<file path="src/rtl/impact_sram_pkg.sv">
// Shared types and sizing for the IMPACT SRAM access sequencer.
package impact_sram_pkg;

  localparam int IMPACT_WORDS  = 32;
  localparam int IMPACT_ADDR_W = 5;
  localparam int IMPACT_CNT_W  = 4;

  typedef enum logic [2:0] {
    IDLE,
    PRE,
    ACC,
    REC,
    RESP
  } state_t;

  // Phase counter reload value for a phase lasting cyc cycles.
  function automatic logic [IMPACT_CNT_W-1:0] cnt_load(input int cyc);
    return IMPACT_CNT_W'(cyc - 1);
  endfunction

endpackage

</file>
<file path="src/rtl/impact_wl_decoder.sv">
// Address-to-word-line one-hot decoder; all lines low when disabled.
module impact_wl_decoder
  import impact_sram_pkg::*;
(
  input  logic [IMPACT_ADDR_W-1:0] addr,
  input  logic                     en,
  output logic [IMPACT_WORDS-1:0]  wl
);

  for (genvar gi = 0; gi < IMPACT_WORDS; gi++) begin : g_dec
    assign wl[gi] = en && (addr == IMPACT_ADDR_W'(gi));
  end

endmodule

</file>
<file path="src/rtl/impact_sram_seq.sv">
// Single-access SRAM sequencer: precharge, word-line access, recovery, then
// a held response. Array-facing outputs are registered from the next state.
module impact_sram_seq
  import impact_sram_pkg::*;
#(
  parameter int PRE_CYC = 2,
  parameter int WL_CYC  = 3,
  parameter int REC_CYC = 1
) (
  input  logic        wb_clk_i,
  input  logic        wb_rst_n,
  input  logic        req_valid,
  output logic        req_ready,
  input  logic        req_we,
  input  logic [4:0]  req_addr,
  input  logic [31:0] req_wdata,
  output logic        rsp_valid,
  input  logic        rsp_ready,
  output logic [31:0] rsp_rdata,
  output logic        rsp_err,
  output logic [31:0] wl_o,
  output logic [31:0] bl_o,
  output logic [31:0] blb_o,
  output logic        bl_oe,
  input  logic [31:0] bl_i,
  input  logic [31:0] blb_i,
  output logic        busy
);

  if (PRE_CYC < 1 || PRE_CYC > 15 || WL_CYC < 1 || WL_CYC > 15 ||
      REC_CYC < 1 || REC_CYC > 15) begin : g_bad_param
    $error("impact_sram_seq: phase cycle parameters must lie in 1..15");
  end

  state_t                    state_reg, state_next;
  logic [IMPACT_CNT_W-1:0]   cnt_reg, cnt_next;
  logic                      we_reg;
  logic [IMPACT_ADDR_W-1:0]  addr_reg;
  logic [31:0]               wdata_reg;
  logic                      bl_oe_next;
  logic [31:0]               bl_next, blb_next, wl_next;
  logic                      wl_en;
  logic                      capture;

  assign req_ready = (state_reg == IDLE);
  assign busy      = (state_reg != IDLE);
  assign capture   = (state_reg == ACC) && (cnt_reg == '0);
  assign wl_en     = (state_next == ACC);

  impact_wl_decoder u_wl_dec (
    .addr (addr_reg),
    .en   (wl_en),
    .wl   (wl_next)
  );

  always_comb begin
    state_next = state_reg;
    cnt_next   = cnt_reg;
    case (state_reg)
      IDLE: if (req_valid) begin
        state_next = PRE;
        cnt_next   = cnt_load(PRE_CYC);
      end
      PRE: if (cnt_reg == '0) begin
        state_next = ACC;
        cnt_next   = cnt_load(WL_CYC);
      end else begin
        cnt_next = cnt_reg - IMPACT_CNT_W'(1);
      end
      ACC: if (cnt_reg == '0) begin
        state_next = REC;
        cnt_next   = cnt_load(REC_CYC);
      end else begin
        cnt_next = cnt_reg - IMPACT_CNT_W'(1);
      end
      REC: if (cnt_reg == '0) begin
        state_next = RESP;
        cnt_next   = '0;
      end else begin
        cnt_next = cnt_reg - IMPACT_CNT_W'(1);
      end
      RESP: if (rsp_ready) begin
        state_next = IDLE;
      end
      default: begin
        state_next = IDLE;
        cnt_next   = '0;
      end
    endcase

    // Drive values follow the state being entered so they line up with it.
    bl_oe_next = 1'b0;
    bl_next    = '0;
    blb_next   = '0;
    case (state_next)
      PRE: begin
        bl_oe_next = 1'b1;
        bl_next    = '1;
        blb_next   = '1;
      end
      ACC: if (we_reg) begin
        bl_oe_next = 1'b1;
        bl_next    = wdata_reg;
        blb_next   = ~wdata_reg;
      end
      default: ;
    endcase
  end

  always_ff @(posedge wb_clk_i or negedge wb_rst_n) begin
    if (!wb_rst_n) begin
      state_reg <= IDLE;
      cnt_reg   <= '0;
      we_reg    <= 1'b0;
      addr_reg  <= '0;
      wdata_reg <= '0;
      wl_o      <= '0;
      bl_oe     <= 1'b0;
      bl_o      <= '0;
      blb_o     <= '0;
      rsp_valid <= 1'b0;
      rsp_rdata <= '0;
      rsp_err   <= 1'b0;
    end else begin
      state_reg <= state_next;
      cnt_reg   <= cnt_next;
      wl_o      <= wl_next;
      bl_oe     <= bl_oe_next;
      bl_o      <= bl_next;
      blb_o     <= blb_next;
      rsp_valid <= (state_next == RESP);
      if (req_ready && req_valid) begin
        we_reg    <= req_we;
        addr_reg  <= req_addr;
        wdata_reg <= req_wdata;
      end
      // Sensed data is only trusted at the end of the word-line window.
      if (capture) begin
        if (we_reg) begin
          rsp_rdata <= '0;
          rsp_err   <= 1'b0;
        end else begin
          rsp_rdata <= bl_i & ~blb_i;
          rsp_err   <= |(~(bl_i ^ blb_i));
        end
      end
    end
  end

endmodule

</file>
<file path="config.mk">
export PLATFORM = asap7
export DESIGN_NAME = impact_sram_seq
export DESIGN_NICKNAME = d
export VERILOG_FILES = /design/src/rtl/impact_sram_pkg.sv /design/src/rtl/impact_wl_decoder.sv /design/src/rtl/impact_sram_seq.sv
export SDC_FILE = /design/constraint.sdc
export NUM_CORES = 1
export LEC_CHECK = 0
export BUFFER_PORTS_ARGS = -buffer_cell BUFx2_ASAP7_75t_R
export CORE_MARGIN = 1
export CORE_UTILIZATION = 30
export CORNER = WC
export DETAILED_ROUTE_END_ITERATION = 8
export HOLD_SLACK_MARGIN = 8.0
export PLACE_DENSITY = 0.55
export SLEW_MARGIN = 25
export SYNTH_ARGS = -nofsm -noshare
export SYNTH_HDL_FRONTEND = slang
export SYNTH_HIERARCHICAL = 1
export SYNTH_MINIMUM_KEEP_SIZE = 0
export SYNTH_SLANG_ARGS = --single-unit
</file>
<file path="constraint.sdc">
# times in ps, capacitances in fF
create_clock -name wb_clk_i -period 600 [get_ports wb_clk_i]
set_input_delay 60 -clock wb_clk_i [delete_from_list [all_inputs] [get_ports wb_clk_i]]
set_output_delay 60 -clock wb_clk_i [all_outputs]
set_load 1 [all_outputs]
</file>
== Word-level counts from Yosys, hierarchy flattened ==
Cells that the tools add are included.

* Bits in registers: 176
* Output and inout bits: 133
* Logic and storage cells: 117

* Reduce and logical (&&, ||, !) cells: 41
* Equality and inequality tests: 39
* Add/subtract/negate cells: 1
* Multiplexer cells: 18
* Bitwise operators: 6

{| class="wikitable"
|+ Operator list
! cell !! count
|-
| $pmux W32 S2 || 2
|-
| $mux W32 || 3
|-
| $not A32 Y32 || 3
|-
| $eq A5 B5 Y1 const B || 16
|-
| $eq A5 B4 Y1 const B || 8
|-
| $logic_and A1 B1 Y1 || 34
|-
| $and A32 B32 Y32 || 1
|-
| $reduce_or A32 Y1 || 1
|-
| $xor A32 B32 Y32 || 1
|-
| $eq A5 B3 Y1 const B || 4
|-
| $pmux W4 S4 || 1
|-
| $mux W3 || 5
|-
| $pmux W3 S5 || 1
|-
| $mux W4 || 3
|-
| $eq A5 B2 Y1 const B || 2
|-
| $eq A3 B2 Y1 const B || 3
|-
| $eq A3 B1 Y1 const B || 2
|-
| $eq A3 B3 Y1 const B || 2
|-
| $eq A5 B1 Y1 const B || 1
|-
| $logic_not A5 Y1 || 1
|-
| $logic_not A4 Y1 || 1
|-
| $sub A4 B1 Y4 const B || 1
|-
| $logic_not A3 Y1 || 1
|-
| $reduce_bool A3 Y1 || 1
|-
| other kinds (6) || 7
|}

== Depth between registers and ports, before layout ==
* Depth in word-level cells: 5
* Gate-level depth with buffers: 10
* Mapped depth without buffers: 6

== Modules after synthesis ==
The synthesis kept the hierarchy.

{| class="wikitable"
|+ Modules (own cells, without submodules)
! module !! cells each !! instances !! seq. area each (µm²) !! area an instance (µm²)
|-
| impact_sram_seq || 669 || 1 || 66.339 || 107.425
|-
| impact_wl_decoder || 53 || 1 || 0.000 || 5.161
|}

== Least setup slack after synthesis ==
OpenSTA, ideal clock, no wires.

* Path kind: flip-flop to flip-flop
* From: register cnt_reg[0]
* To: register blb_o[10]
* Stages on the path, launching flop included: 10
* Clock period less this slack: 446.1 ps
* Setup slack: 153.9 ps
* Arrival: 411.8 ps
* Path through: DFFASRHQNx1 -> AND4x1 -> OR3x1 -> AO21x1 -> BUFx6f -> OA21x2 -> BUFx12f -> INVx6 -> BUFx6f -> OA21x2

* Cells in the longest elaborated chain, start to end: 5

{| class="wikitable"
|+ RTL lines
! item !! RTL line !! RTL
|-
| start, declared || impact_sram_seq.sv:36 || <nowiki>logic [IMPACT_CNT_W-1:0] cnt_reg, cnt_next;</nowiki>
|-
| start signal, assigned || impact_sram_seq.sv:126 || <nowiki>cnt_reg <= cnt_next;</nowiki>
|-
| $logic_not A4 Y1 * || impact_sram_seq.sv:64, impact_sram_seq.sv:70, impact_sram_seq.sv:76 ||
|-
| $mux W3 (on tied branches) || impact_sram_seq.sv:76, impact_sram_seq.sv:64, impact_sram_seq.sv:70 ||
|-
| $pmux W3 S5 * || impact_sram_seq.sv:59 || <nowiki>case (state_reg)</nowiki>
|-
| $eq A3 B2 Y1 / $eq A3 B1 Y1 (equally long branches) || impact_sram_seq.sv:95 || <nowiki>case (state_next)</nowiki>
|-
| $pmux W32 S2 * || impact_sram_seq.sv:95 ||
|-
| net blb_next[10] || impact_sram_seq.sv:41 || <nowiki>logic [31:0] bl_next, blb_next, wl_next;</nowiki>
|-
| end signal, assigned || impact_sram_seq.sv:130 || <nowiki>blb_o <= blb_next;</nowiki>
|-
| end, declared || impact_sram_seq.sv:23 || <nowiki>output logic [31:0] blb_o,</nowiki>
|}

Mark *: on every way through the listed nets, which the timed path passes. The rest lies on a longest branch.
A chain may end at the register's enable or synchronous reset.

== Final worst setup path ==
* From: register state_reg[0]
* To: register bl_o[25]

* Cells in the longest elaborated chain, start to end: 4

{| class="wikitable"
|+ RTL lines
! item !! RTL line !! RTL
|-
| start, declared || impact_sram_seq.sv:35 || <nowiki>state_t state_reg, state_next;</nowiki>
|-
| start signal, assigned || impact_sram_seq.sv:125 || <nowiki>state_reg <= state_next;</nowiki>
|-
| $eq A3 B3 Y1 (tied with other cells) || impact_sram_seq.sv:59 ||
|-
| $pmux W3 S5 * || impact_sram_seq.sv:59 ||
|-
| $eq A3 B2 Y1 / $eq A3 B1 Y1 (equally long branches) || impact_sram_seq.sv:95 ||
|-
| $pmux W32 S2 * || impact_sram_seq.sv:95 ||
|-
| net bl_next[25] || impact_sram_seq.sv:41 ||
|-
| end signal, assigned || impact_sram_seq.sv:129 || <nowiki>bl_o <= bl_next;</nowiki>
|-
| end, declared || impact_sram_seq.sv:22 || <nowiki>output logic [31:0] bl_o,</nowiki>
|}

Marked as above.

==> results.md <==
- DR WL M4: 283 um
- Fraction of registers with async set/reset: 1.000
- Clock Path Buffers: 2
- CP Launch Type: flop
- Crit path largest cell delay: 142 ps
- Core Util, Final: 0.4310
- Initial drt markers: 158
- Overflow after GRT: 0
- Top_reg_cell synth: DFFASRHQNx1
- Max-cap check violation count: 0
- Lkg Pwr: 1574 nW
- Post-synth top area share: 0.5892
- Post-synthesis register bit count: 175
- Proportion of layout cells with a drive suffix above 1: 0.4750
- DP Area: 136.6 um2
- FF/Latch Area: 66.34 um2
- Multi-input gate area: 31.99 um2
- Initial core utilization: 0.3038
- Clock-pin slew on the worst setup and hold paths: 29 ps
- H-Tree Depth: 4
- Worst slew pin tran: 206.6 ps
- Vias/cell: 5.724
- Die area: 456.8 um2
- Largest net degree at the start of global routing: 72
- # clock sinks: 175
- DRT Wirelength: 2686 um
- Hold Crit Class: primary input to async pin
- HPWL Detailed: 1843 um
- DRC Markers: 0
- FF-to-FF path depth: 6
- Avg Inst Size Synth: 0.1559 um2
- Clock root cell: BUFx4
- Post-Syn Instances: 722
- CP dominant cell by count: OA21x2
- Worst rel slew slack: 0.3544
- CTS tree: built
- Drt wl/cell: 1.811 um
- DRT antenna net count: 0
- DIE HEIGHT: 21.37 um
- Clock Skew: 9.241 ps
- Core Box Area: 370.6 um2
- Worst-Skew Late Latency: 128 ps
- Wl on M2: 955 um
- IO buf count: 238
- Seq/Total Area, Yosys: 0.5892
- Diodes inserted: 0
- WP data required: 688 ps
- Worst EP arrival: 616 ps
- Number of global-route vias before repair: 8393
- Finished Cell Area: 159.7 um2
- Cell taking the most area after synthesis: DFFASRHQNx1
- Yosys cell types: 33
- Post-CTS Setup Repair Bufs: 0
- CTS Buf Count: 17
- RSZ-0062 raised after global routing: no
- Num rows: 71
- First-pass GRT wire length: 4208 um
- Most common cell after layout, fill and taps aside: BUFx2
- Area delta synth->final: 41.85%
- Status: completed
- Vias: 8488
- Setup_tns: 0 ps
- Final Max Slew Viols: 0
- Crit-path slowest cell: DFFASRHQNx1
- Critical setup path kind: flop to flop
- I/O pin cnt: 239
- Total Power: 1.168 mW
- First-pass DRT Iterations: 4
- Final setup fails: 0
- NumNets Final: 1435
- Routability cong.: 0.5552
- GRT Overall Usage: 0.07274
- Critical path cell sequence: INVx1 > OR3x1 > OA21x2 > OA21x2 > BUFx6f > AOI21x1
- CP max FO: 22
- PwrDens: 7315 nW/um2
- Peak VDD IR: 2.873 mV
- Synth Cell Area: 112.6 um2
- Die X: 21.37 um
- Top Layer Used: M5
- Synth top area cells: DFFASRHQNx1, INVx1, XNOR2x2, AOI21x1, OA21x2
- Total of fill cells in the finished design: 1909
- Tmin final: 528.0 ps
- Cts hold-fix bufs: 221
- YS warnings: 33
- Most frequent cells in the layout: BUFx2, INVx1, DFFASRHQNx1, TIEHIx1, AO21x1
- DR WL M3: 1339 um
- Max Fclk: 1.894 GHz
- Final Hold Fails: 0
- Crit end category: flop
- Crit share post-route: 0.8799
[final cells by class]
| cell class | instances | area share |
|---|---|---|
| clock buffers | 21 | 0.02584 |
| clock inverters | 10 | 0.01114 |
| inverters | 180 | 0.05048 |
| multi-input cells | 298 | 0.2003 |
| flip-flops and latches | 175 | 0.4154 |
| well taps | 142 | 0.02593 |
| tie cells | 175 | 0.04793 |
| repair buffers | 482 | 0.2230 |
[synthesized netlist by cell type (2+ instances only)]
| cell type | instances |
|---|---|
| AO32x1 | 34 |
| DFFASRHQNx1 | 175 |
| BUFx2 | 55 |
| NAND2x1 | 4 |
| XNOR2x2 | 32 |
| INVx1 | 176 |
| OR3x1 | 6 |
| BUFx6f | 8 |
| AND2x2 | 29 |
| INVx4 | 2 |
| NOR2x1 | 33 |
| AOI21x1 | 35 |
| OA21x2 | 40 |
| AND4x1 | 3 |
| BUFx12f | 3 |
| OR5x1 | 4 |
| AND3x1 | 8 |
| OR4x1 | 6 |
| AND3x2 | 6 |
| AO21x1 | 42 |
| NOR2x2 | 2 |
| AND4x2 | 8 |
[logic make-up after synthesis]
group,count (synthesis),share of synthesized area
xor gates and xnor gates,33,0.04701
AOI/OAI and AO/OA,154,0.1439
DFF,175,0.5892
other,1,0.0003885
and+or+nand+nor,111,0.09311
buffers and inverters,248,0.1264
[critical path, delay by kind of cell (launching register included)]
kind / cells / cell delay, ps
AOI/OAI and AO/OA: 3 / 142
buffers and inverters: 2 / 122
and+or+nand+nor: 1 / 61
DFF: 1 / 142
[worst paths after layout]
path	start	endpoint	slack (ps)
max	state_reg[0]	bl_o[25]	72
min	wb_rst_n	wl_o[27]	17
max reg2reg	state_reg[0]	bl_o[25]	72
min reg2reg	wdata_reg[20]	bl_o[20]	87
max in group asynchronous	wb_rst_n	rsp_rdata[29]	495
min in group wb_clk_i	req_wdata[16]	wdata_reg[16]	18
[layer usage]
layer | track usage | up-vias
M1 | - | 3259
M2 | 0.1504 | 4599
M3 | 0.1491 | 495
M4 | 0.03224 | 135
M5 | 0.02451 | 0
M6 | 0 | 0
M7 | 0 | -
[where the power goes]
| part | leakage [nW] | total [mW] | switching, mW | internal (mW) |
|---|---|---|---|---|
| Sequential | 367 | 0.414 | 0.0546 | 0.359 |
| Clock | 105 | 0.231 | 0.109 | 0.121 |
| Combinational | 1100 | 0.524 | 0.268 | 0.255 |
[through the flow]
stage / instances / setup WS, ps / hold WS (ps)
floorplan: 896 / 153.9 / 31.75
global placement: 1217 / 89.07 / 89.91
detailed placement: 1217 / 83.01 / 89.42
CTS: 1469 / 77.50 / 8.023
global route: 1483 / 51.75 / 8.088
finish: 1483 / 72.04 / 17.22
No activity file was read; power rests on OpenSTA's default activity.
